File: src/rtl/jk_drive_seq_if.sv
// Target-word handshake bundle for jk_drive_seq.
// Master offers a word, slave (the sequencer) reports readiness.
interface jk_drive_seq_if #(
    parameter int WIDTH = 8
);
    logic             in_valid;
    logic             in_ready;
    logic [WIDTH-1:0] in_data;

    modport master (
        output in_valid,
        output in_data,
        input  in_ready
    );

    modport slave (
        input  in_valid,
        input  in_data,
        output in_ready
    );
endinterface

File: src/rtl/jk_drive_seq.sv
// JK flip-flop sequence driver: plays a target word MSB-first as J/K
// excitation pairs, reads q back two edges later and reports a mismatch mask.
module jk_drive_seq #(
    parameter int WIDTH       = 8,
    parameter bit TOGGLE_PREF = 1'b0
) (
    input  logic             clk,
    input  logic             rst,
    jk_drive_seq_if.slave    in_if,
    input  logic             q_fb,
    output logic             j,
    output logic             k,
    output logic             busy,
    output logic             done,
    output logic             err,
    output logic [WIDTH-1:0] err_mask
);

    localparam int CW = $clog2(WIDTH + 2);

    typedef enum logic [1:0] {
        IDLE  = 2'd0,
        DRIVE = 2'd1,
        CHECK = 2'd2
    } state_t;

    state_t           state_q, state_d;
    logic [CW-1:0]    cnt_q, cnt_d;
    logic [WIDTH-1:0] drv_q, drv_d;
    logic [WIDTH-1:0] chk_q, chk_d;
    logic [WIDTH-1:0] ptr_q, ptr_d;
    logic [WIDTH-1:0] mask_q, mask_d;
    logic [1:0]       jk_q, jk_d;
    logic             done_q, done_d;
    logic             err_q, err_d;

    logic             accept;
    logic             cmp_en;
    logic             mismatch;
    logic [WIDTH-1:0] drv_sh;

    // Pair that moves the flip-flop from cur to nxt; don't-cares fixed.
    function automatic logic [1:0] excite(input logic cur, input logic nxt);
        logic [1:0] pair;
        if (cur == nxt) begin
            pair = 2'b00;
        end else if (TOGGLE_PREF) begin
            pair = 2'b11;
        end else begin
            pair = {nxt, ~nxt};
        end
        return pair;
    endfunction

    assign in_if.in_ready = (state_q == IDLE) && !rst;
    assign accept         = in_if.in_valid && in_if.in_ready;

    // chk_q MSB is always the bit whose read-back is due at this edge.
    assign mismatch = chk_q[WIDTH-1] ^ q_fb;

    // Next-state: sequencing, excitation pair, and read-back scoring.
    always_comb begin
        state_d = state_q;
        cnt_d   = cnt_q;
        drv_d   = drv_q;
        chk_d   = chk_q;
        ptr_d   = ptr_q;
        mask_d  = mask_q;
        jk_d    = 2'b00;
        done_d  = 1'b0;
        drv_sh  = drv_q << 1;
        cmp_en  = ((state_q == DRIVE) && (cnt_q >= CW'(2)))
                  || (state_q == CHECK);

        unique case (state_q)
            IDLE: begin
                if (accept) begin
                    state_d = DRIVE;
                    cnt_d   = CW'(1);
                    drv_d   = in_if.in_data;
                    chk_d   = in_if.in_data;
                    mask_d  = '0;
                    ptr_d   = '0;
                    ptr_d[WIDTH-1] = 1'b1;
                    // Flip-flop is holding while idle, so q_fb is its state.
                    jk_d    = excite(q_fb, in_if.in_data[WIDTH-1]);
                end
            end
            DRIVE: begin
                cnt_d = cnt_q + CW'(1);
                if (cnt_q == CW'(WIDTH)) begin
                    state_d = CHECK;
                end else begin
                    // Current state is the previous target, not q_fb.
                    jk_d  = excite(drv_q[WIDTH-1], drv_sh[WIDTH-1]);
                    drv_d = drv_sh;
                end
            end
            CHECK: begin
                state_d = IDLE;
                cnt_d   = '0;
                done_d  = 1'b1;
            end
            default: begin
                state_d = IDLE;
            end
        endcase

        if (cmp_en) begin
            mask_d = mask_q | (ptr_q & {WIDTH{mismatch}});
            ptr_d  = ptr_q >> 1;
            chk_d  = chk_q << 1;
        end

        err_d = |mask_d;
    end

    // State and registered outputs.
    always_ff @(posedge clk) begin
        if (rst) begin
            state_q <= IDLE;
            cnt_q   <= '0;
            drv_q   <= '0;
            chk_q   <= '0;
            ptr_q   <= '0;
            mask_q  <= '0;
            jk_q    <= 2'b00;
            done_q  <= 1'b0;
            err_q   <= 1'b0;
        end else begin
            state_q <= state_d;
            cnt_q   <= cnt_d;
            drv_q   <= drv_d;
            chk_q   <= chk_d;
            ptr_q   <= ptr_d;
            mask_q  <= mask_d;
            jk_q    <= jk_d;
            done_q  <= done_d;
            err_q   <= err_d;
        end
    end

    assign j        = jk_q[1];
    assign k        = jk_q[0];
    assign busy     = (state_q != IDLE);
    assign done     = done_q;
    assign err      = err_q;
    assign err_mask = mask_q;

endmodule
File: src/flat_wrapper.sv
// flat-port wrapper written by rule: the top's interface ports become plain ports
module jk_drive_seq_flat 
#(
    parameter int WIDTH       = 8,
    parameter bit TOGGLE_PREF = 1'b0
)
  (clk, rst, q_fb, j, k, busy, done, err, err_mask, in_if_in_valid, in_if_in_data, in_if_in_ready);
  jk_drive_seq_if #(.WIDTH(WIDTH)) in_if_i ();
  input  logic clk;
  input  logic rst;
  input  logic q_fb;
  output logic j;
  output logic k;
  output logic busy;
  output logic done;
  output logic err;
  output logic [WIDTH-1:0] err_mask;
  input wire logic [$bits(in_if_i.in_valid)-1:0] in_if_in_valid;
  input wire logic [$bits(in_if_i.in_data)-1:0] in_if_in_data;
  output wire logic [$bits(in_if_i.in_ready)-1:0] in_if_in_ready;
  assign in_if_i.in_valid = in_if_in_valid;
  assign in_if_i.in_data = in_if_in_data;
  assign in_if_in_ready = in_if_i.in_ready;
  jk_drive_seq #(.WIDTH(WIDTH), .TOGGLE_PREF(TOGGLE_PREF)) u_core (.clk(clk), .rst(rst), .in_if(in_if_i), .q_fb(q_fb), .j(j), .k(k), .busy(busy), .done(done), .err(err), .err_mask(err_mask));
endmodule
File: config.mk
export PLATFORM = asap7
export DESIGN_NAME = jk_drive_seq_flat
export DESIGN_NICKNAME = d
export VERILOG_FILES = /design/src/rtl/jk_drive_seq_if.sv /design/src/rtl/jk_drive_seq.sv /design/src/flat_wrapper.sv
export SDC_FILE = /design/constraint.sdc
export NUM_CORES = 1
export LEC_CHECK = 0
export ABC_AREA = 1
export BUFFER_PORTS_ARGS = -buffer_cell BUFx4_ASAP7_75t_R
export CAP_MARGIN = 10
export CORE_AREA = 1.2 1.2 7.9 9.8
export CORNER = WC
export DETAILED_ROUTE_END_ITERATION = 6
export DIE_AREA = 0 0 9.1 11
export GPL_TIMING_DRIVEN = 0
export PLACE_DENSITY = 0.8
export SLEW_MARGIN = 40
export SYNTH_ARGS = -nofsm -noshare
export SYNTH_HDL_FRONTEND = slang
export SYNTH_SLANG_ARGS = --single-unit
File: constraint.sdc
# times in ps, capacitances in fF
create_clock -name clk -period 490 [get_ports clk]
set_clock_uncertainty 20 [all_clocks]
set_input_delay 24.5 -clock clk [delete_from_list [all_inputs] [get_ports clk]]
set_output_delay 24.5 -clock clk [all_outputs]
set_load 3 [all_outputs]
==> results of run 1 <==
-- routing by layer --
metal,share of wire,vias up,global-route usage
M1,-,911,-
M7,0,-,0
M2,0.35,1164,0.1406
M3,0.54,85,0.1536
M5,0.039,0,0.02443
M6,0,0,0
M4,0.071,25,0.02120
-- synth_stat cells --
library cell  instances  share of area
INVx1                43          0.059
DFFHQNx1             42           0.38
AOI21x1              37           0.14
NAND2x1              19          0.052
NOR2x1               18          0.049
OAI21x1              16          0.059
AO21x1               10          0.027
AND3x1                9          0.025
AOI22x1               7          0.032
BUFx2                 7          0.016
AND2x2                6          0.016
OR3x1                 6          0.016
AND2x4                5          0.023
AO22x2                4          0.018
AO22x1                3          0.012
BUFx6f                3          0.014
NOR2x2                3          0.014
NAND2x2               2         0.0091
OA21x2                2         0.0064
AO32x1                1         0.0037
BUFx3                 1         0.0027
BUFx4                 1         0.0032
BUFx4f                1         0.0037
INVx8                 1         0.0046
OA211x2               1         0.0037
XNOR2x2               1         0.0050
XOR2x2                1         0.0050
-- logic make-up after synthesis --
family | share of synthesized area
xor gates and xnor gates | 0.01006
AOI/OAI and AO/OA | 0.2978
buffers and inverters | 0.1029
DFF | 0.3843
and+or+nand+nor | 0.2049
-- area by class of cell --
cell class,count,area [sq um],share of cell area
multi-input combinational,151,16.34,0.4243
sequential,42,12.25,0.3179
timing repair buffer,46,4.068,0.1056
inverter,44,2.041,0.05299
tap,62,1.808,0.04693
buffer,13,1.254,0.03255
clock buffer,8,0.7582,0.01968
-- state kept, by name, summed over array words and instances, names as in the netlist, 2 cells and up --
| signal | flops |
|---|---|
| u_core.chk_q | 8 |
| u_core.cnt_q | 4 |
| u_core.drv_q | 8 |
| u_core.err_mask | 8 |
| u_core.jk_q | 2 |
| u_core.ptr_q | 8 |
| u_core.state_q | 2 |
-- power by group --
part / switching (W) / internal, W
clock: 0.0000251 / 0.0000193
combinational: 0.0000157 / 0.0000118
sequential: 0.00000201 / 0.0000834
-- how the worst min path moves through the flow --
stage / cells past startpoint / end / from
after floorplan: 2 / u_core.chk_q[1] / in_if_in_data[1]
after global placement: 3 / u_core.chk_q[3] / in_if_in_data[3]
after detailed placement: 3 / u_core.chk_q[3] / in_if_in_data[3]
after CTS: 5 / u_core.jk_q[1] / rst
after global routing: 5 / u_core.jk_q[1] / rst
final: 5 / u_core.jk_q[1] / rst
-- repair_timing --
| item | CTS | global route |
|---|---|---|
| gates resized for setup | 1 | 0 |
| endpoints found under the setup margin | 2 | 1 |
| hold endpoints to repair | 22 | 0 |
| hold buffers | 21 | 0 |
| setup buffers | 0 | 1 |
-- through the flow --
stage / cells / setup TNS, ps
floorplan: 250 / 0
global placement: 336 / -0.3734
detailed placement: 336 / -5.264
CTS: 365 / 0
global route: 366 / 0
finish: 366 / 0
-- worst max-delay path, cell delays in order (launching register included) --
cell and delay, ps:
DFFHQNx1 95, BUFx3 38, NAND2x2 22, NOR2x2 43
NAND2x2 67, INVx8 33, NOR2x2 27, BUFx6f 38
AO22x2 35, AND2x4 27
==> out/metrics.yaml, run 1 <==
drc_errors: 0
crit_end: "u_core.ptr_q[2]"
clkSlewWorstSetupHoldPaths_ps: 56
drive_gt1_frac: 0.3092
endpoint_kind: "register"
report.final.slew_viol_count: 0
first_global_vias: 2187
clockBufferDepth: 2
diodes: 0
die_w_microns: 9.100
status: "completed"
wl_m2_microns: 188
criticalPathCategory: "reg -> reg"
reg2reg_slack_ps: 23
relSlewSlack: 0.6818
finalPower_w: 0.0001578
place_hpwl_microns: 406.2
crit_required_ps: 533
portBuffers: 24
boundaryPins: 26
utilization: 0.6929
yosysWarnings: 1
final.fill_count: 303
clk_latency_ps: 81
gp_congestion: 0.5222
max_cap_violations: 0
num_vias: 2185
hold-worst-slack_ps: 11.02
wl_microns: 538
seq_area_frac_synth: 0.3843
root_buffer: "BUFx2"
ir_drop_uv: 1245
grt_remaining_overflow: 0
timing.final.ws_setup_ps: 22.69
ant_nets: 0
h-tree-depth: 2
syn-instance-count: 250
fin_crit_sh: 0.9537
grt_pass1_wl_microns: 908
via_per_inst: 5.970
worst_r2r_endpoint: "u_core.ptr_q[2]"
rsz0062_at_grt: "false"
synth_cell_types: 27
fin_area_sq_um: 38.52
m4_length_microns: 38
cts_tree: "built"
ys_seq_elements: 42
mostFrequentLayoutCells: "INVx1 (42), DFFHQNx1 (42), AOI21x1 (37)"
arrival_ps: 510
worst_r2r_path_depth: 9
fin_crit_ps: 467.3
max_freq_ghz: 2.140
cp-start-kind: "register"
p_leak_nw: 515.6
crit_start: "u_core.state_q[1]"
wire_per_inst_microns: 1.470
track_usage: 0.07054
dpl-instance-area_sq_um: 36.13
dr.pass1.iters: 4
worstHoldPathType: "in -> reg"
pre_cts_ws_ps: -5.264
worstMarginPinSlew_ps: 101.8
powerDensity_nw_per_um2: 4095
drt_iter0_drc: 20
netlist_area_sq_um: 31.87
rows: 31
syn_area_per_cell_sq_um: 0.1275
wl_m3_microns: 291
hold_viol_final: 0
syn2layout_area_growth_pct: 20.86
finalSetupViolations: 0
synth_nets: 262
r2r_start: "u_core.state_q[1]"
cts_buffers: 5
dieArea_sq_um: 100.1
cp_max_fo: 10
grt_max_degree: 13
coreArea_sq_um: 55.59
die_h_microns: 11
cts_sinks: 42
initial_utilization: 0.5733
nets: 315
Power figures use the tool's default switching activity.
==> run 2, diff against run 1 <==
Settings changed: CTS_BUF_LIST set to BUFx16f_ASAP7_75t_R.
==> out/metrics.yaml, run 2 (same netlist as run 1, synthesis figures left out) <==
status: "completed"  # unchanged
worstMarginPinSlew_ps: 102.0  # was 101.8 ps
criticalPathCategory: "reg -> reg"  # unchanged
rsz0062_at_grt: "false"  # unchanged
track_usage: 0.07062  # was 0.07054
path_delay_family: "buffers and inverters"  # was simple AND/OR/NAND/NOR gates
syn2layout_area_growth_pct: 20.31  # was 20.86%
crit_path_cell_trace: "BUFx4f > INVx1 > NOR2x1 > INVx2 > AO21x1 > AND2x4 > BUFx6f > OAI21x1 > AOI21x1"  # was BUFx3 > NAND2x2 > NOR2x2 > NAND2x2 > INVx8 > NOR2x2 > BUFx6f > AO22x2 > AND2x4
p_leak_nw: 523.4  # was 515.6 nW
critPathBufInv: 4  # was 3
h-tree-depth: 2  # unchanged
pre_cts_ws_ps: -5.264  # unchanged
wl_microns: 532  # was 538 microns
cts_setup_buffers: 0  # unchanged
hold_start: "in_if_in_data[7]"  # was rst
diodes: 0  # unchanged
cts_buffers: 5  # unchanged
portBuffers: 24  # unchanged
report.final.slew_viol_count: 0  # unchanged
place_hpwl_microns: 406.2  # unchanged
cp-start-kind: "register"  # unchanged
dr.pass1.iters: 4  # unchanged
first_global_vias: 2115  # was 2187
cts_sinks: 42  # unchanged
root_buffer: "BUFx16f"  # was BUFx2
cp_max_fo: 10  # unchanged
ant_nets: 0  # unchanged
drive_gt1_frac: 0.2674  # was 0.3092
wire_per_inst_microns: 1.520  # was 1.470 microns
fin_crit_ps: 466.1  # was 467.3 ps
clockBufferDepth: 2  # unchanged
nets: 299  # was 315
drt_iter0_drc: 16  # was 20
crit_start: "u_core.state_q[1]"  # unchanged
gp_congestion: 0.5222  # unchanged
die_h_microns: 11  # unchanged
m4_length_microns: 42  # was 38 microns
die_w_microns: 9.100  # unchanged
grt_pass1_wl_microns: 898  # was 908 microns
dieArea_sq_um: 100.1  # unchanged
wl_m3_microns: 289  # was 291 microns
coreArea_sq_um: 55.59  # unchanged
initial_utilization: 0.5733  # unchanged
r2r_start: "u_core.state_q[1]"  # unchanged
final_common_cell: "INVx1"
relSlewSlack: 0.6811  # was 0.6818
grt_max_degree: 13  # unchanged
reg2reg_slack_ps: 24  # was 23 ps
max_stage_delay_ps: 93  # was 95 ps
rows: 31  # unchanged
mostFrequentLayoutCells: "INVx1 (43), DFFHQNx1 (42), AOI21x1 (37)"  # was INVx1 (42), DFFHQNx1 (42), AOI21x1 (37)
clkSlewWorstSetupHoldPaths_ps: 15  # was 56 ps
endpoint_kind: "register"  # unchanged
max_cap_violations: 0  # unchanged
drc_errors: 0  # unchanged
powerDensity_nw_per_um2: 5214  # was 4095 nW/um^2
tns_ps: 0  # unchanged
finalSetupViolations: 0  # unchanged
crit_slowest_cell: "DFFHQNx1"  # unchanged
final.fill_count: 307  # was 303
ir_drop_uv: 1794  # was 1245 uV
worstHoldPathType: "in -> reg"  # unchanged
via_per_inst: 5.983  # was 5.970
cts_tree: "built"  # unchanged
grt_remaining_overflow: 0  # unchanged
max_freq_ghz: 2.145  # was 2.140 GHz
num_vias: 2094  # was 2185
wl_m2_microns: 180  # was 188 microns
fin_crit_sh: 0.9513  # was 0.9537
boundaryPins: 26  # unchanged
timing.final.ws_setup_ps: 23.87  # was 22.69 ps
hold_viol_final: 0  # unchanged
clk_latency_ps: 55  # was 81 ps
arrival_ps: 479  # was 510 ps
crit_required_ps: 503  # was 533 ps
[run 2: changes by cell type in the layout (fill, tap and decap cells not counted), sizes merged]
cell	delta
INV	+3
BUF	-19
[run 2: power breakdown]
part	leakage, nW	switching, W	total (W)	internal (W)
sequential	109	0.00000202	0.0000870	0.0000849
clock	37.1	0.0000305	0.0000866	0.0000561
combinational	377	0.0000153	0.0000263	0.0000106
[run 2: worst register-to-register path, stage delays in order, from the launching register on]
cell,delay (ps)
DFFHQNx1,93
BUFx4f,49
INVx1,25
NOR2x1,37
INVx2,46
AO21x1,44
AND2x4,45
BUFx6f,41
OAI21x1,21
AOI21x1,23
[run 2: through the flow]
stage | hold WS [ps] | cell area [sq um] | total power (W) | instances | util
floorplan | 16.26 | 31.87 | 0.0001093 | 250 | -
global placement | 57.49 | 36.13 | 0.0001145 | 336 | 0.6499
detailed placement | 58.05 | 36.13 | 0.0001147 | 336 | 0.6499
CTS | 3.357 | 38.35 | 0.0002011 | 350 | 0.6897
global route | 2.177 | 38.35 | 0.0002052 | 350 | 0.6897
finish | 3.312 | 38.35 | 0.0001999 | 350 | 0.6897
[run 2: timing repair]
action | in CTS | in global routing
endpoints found under the hold margin | 6 | 0
resized for setup | 1 | 0
endpoints found under the setup margin | 1 | 0
hold buffers | 6 | 0
[run 2: final timing paths]
check / end / depth (start not counted)
hold / removal: u_core.jk_q[0] / 3
setup reg to reg: u_core.drv_q[6] / 9
setup / recovery: u_core.drv_q[6] / 9
hold reg to reg: u_core.drv_q[1] / 1
[run 2: area by class of cell]
cell class,count,area [sq um],area share
multi-input cells,151,16.34,0.4262
flip-flops and latches,42,12.25,0.3194
repair buffers,30,2.887,0.07529
inverters,44,2.041,0.05323
well taps,62,1.808,0.04715
clock buffers,5,1.604,0.04183
plain buffers,13,1.254,0.03270
clock inverters,3,0.1604,0.004183
[run 2: per-layer routing]
metal | track usage | up-vias | share of wire
M1 | - | 879 | -
M2 | 0.1395 | 1109 | 0.34
M3 | 0.1515 | 86 | 0.54
M4 | 0.02629 | 20 | 0.079
M5 | 0.02402 | 0 | 0.036
M6 | 0 | 0 | 0
M7 | 0 | - | 0
==> run 3, diff against run 2 <==
Settings changed: CORE_AREA 1.2 1.2 7.9 9.8 to 1.2 1.2 6.5 11.9, DIE_AREA 0 0 9.1 11 to 0 0 7.7 13.1.
==> out/metrics.yaml, run 3 (same netlist as run 1, synthesis figures left out) <==
hold_start: "in_if_in_data[5]"  # was in_if_in_data[7]
dr.pass1.iters: 2  # was 4
ant_nets: 0  # unchanged
coreArea_sq_um: 55.16  # was 55.59 sq um
root_buffer: "BUFx16f"  # unchanged
via_per_inst: 5.725  # was 5.983
finalSetupViolations: 0  # unchanged
clk_latency_ps: 55  # about the same
relSlewSlack: 0.6793  # was 0.6811
num_vias: 2078  # was 2094
rsz0062_at_grt: "false"  # unchanged
m4_length_microns: 30  # was 42 microns
arrival_ps: 473  # was 479 ps
die_h_microns: 13.10  # was 11 microns
clockBufferDepth: 2  # unchanged
pre_cts_ws_ps: -1.287  # was -5.264 ps
initial_utilization: 0.5779  # was 0.5733
fin_area_sq_um: 38.59  # was 38.35 sq um
clkSlewWorstSetupHoldPaths_ps: 15  # about the same
cp_max_fo: 10  # unchanged
wire_per_inst_microns: 1.499  # was 1.520 microns
powerDensity_nw_per_um2: 5126  # was 5214 nW/um^2
cts_setup_buffers: 0  # unchanged
grt_pass1_wl_microns: 935  # was 898 microns
dpl-instance-area_sq_um: 36.60  # was 36.13 sq um
p_leak_nw: 520.4  # was 523.4 nW
diodes: 0  # unchanged
hold_viol_final: 0  # unchanged
drc_errors: 0  # unchanged
crit_start: "u_core.state_q[1]"  # unchanged
cts_tree: "built"  # unchanged
report.final.slew_viol_count: 0  # unchanged
timing.final.ws_setup_ps: 27.94  # was 23.87 ps
wl_microns: 544  # was 532 microns
dr.max_layer_used: "M5"  # unchanged
drive_gt1_frac: 0.2561  # was 0.2674
criticalPathCategory: "reg -> reg"  # unchanged
portBuffers: 24  # unchanged
r2r_start: "u_core.state_q[1]"  # unchanged
final_common_cell: "INVx1"  # unchanged
finalPower_w: 0.0001978  # was 0.0001999 W
cp-start-kind: "register"  # unchanged
rows: 39  # was 31
h-tree-depth: 2  # unchanged
worstMarginPinSlew_ps: 102.6  # was 102.0 ps
mostFrequentLayoutCells: "INVx1 (44), DFFHQNx1 (42), AOI21x1 (37)"  # was INVx1 (43), DFFHQNx1 (42), AOI21x1 (37)
grt_remaining_overflow: 0  # unchanged
utilization: 0.6997  # was 0.6897
nets: 297  # was 299
max_freq_ghz: 2.164  # was 2.145 GHz
die_w_microns: 7.700  # was 9.100 microns
max_cap_violations: 0  # unchanged
first_global_vias: 2086  # was 2115
cts_buffers: 5  # unchanged
fin_crit_ps: 462.1  # was 466.1 ps
wl_m2_microns: 197  # was 180 microns
fin_crit_sh: 0.9430  # was 0.9513
drt_iter0_drc: 40  # was 16
status: "completed"  # unchanged
dieArea_sq_um: 100.9  # was 100.1 sq um
ir_drop_uv: 5218  # was 1794 uV
wl_m3_microns: 301  # was 289 microns
endpoint_kind: "register"  # unchanged
grt_max_degree: 12  # was 13
cts_sinks: 42  # unchanged
place_hpwl_microns: 419.7  # was 406.2 microns
crit_required_ps: 501  # was 503 ps
worstHoldPathType: "in -> reg"  # unchanged
track_usage: 0.07312  # was 0.07062
boundaryPins: 26  # unchanged
syn2layout_area_growth_pct: 21.09  # was 20.31%
gp_congestion: 0.4735  # was 0.5222
==> run 3: stage by stage <==
step           hold WS, ps  setup TNS, ps  cells
2_1_floorplan        16.26              0    250
3_3_place_gp         57.80              0    352
3_5_place_dp         58.40         -1.287    352
4_1_cts             0.1779              0    362
5_1_grt            0.07031              0    363
6_report             1.066              0    363
==> run 3: worst max-delay path, stage by stage, from the launching register on <==
cell and delay, ps:
DFFHQNx1 93, BUFx4f 50, XNOR2x2 73, NOR2x2 41
BUFx3 56, AOI21x1 31, NAND2x1 31, NOR2x1 22
AOI21x1 18
==> run 3: worst paths after layout <==
kind / end / slack, ps / depth (start not counted)
setup / recovery: u_core.err / 28 / 8
setup reg to reg: u_core.err / 28 / 8
hold reg to reg: u_core.drv_q[1] / 58 / 1
hold / removal: u_core.chk_q[5] / 1 / 3
==> run 3: where the power goes <==
part | switching, W | internal (W)
Combinational | 0.0000154 | 0.0000105
Clock | 0.0000290 | 0.0000555
Sequential | 0.00000201 | 0.0000850
==> run 3: cell type report <==
class / instances / area [sq um]
tap: 78 / 2.274
fill: 299 / 16.56
buffer: 13 / 1.254
inverter: 44 / 2.041
clock buffer: 5 / 1.604
sequential: 42 / 12.25
clock inverter: 2 / 0.08748
multi-input combinational: 151 / 16.34
timing repair buffer: 28 / 2.741
==> run 3: timing repair <==
action                     CTS  global route
hold buffers                 3             1
gates resized for setup      0             1
hold endpoints to repair     3             1
setup endpoints to repair    0             2
==> run 3: layer usage <==
metal,vias to the layer above,track usage
M2,1124,0.1446
M4,17,0.02515
M7,-,0
M3,63,0.1587
M6,0,0
M5,0,0.02496
M1,874,-
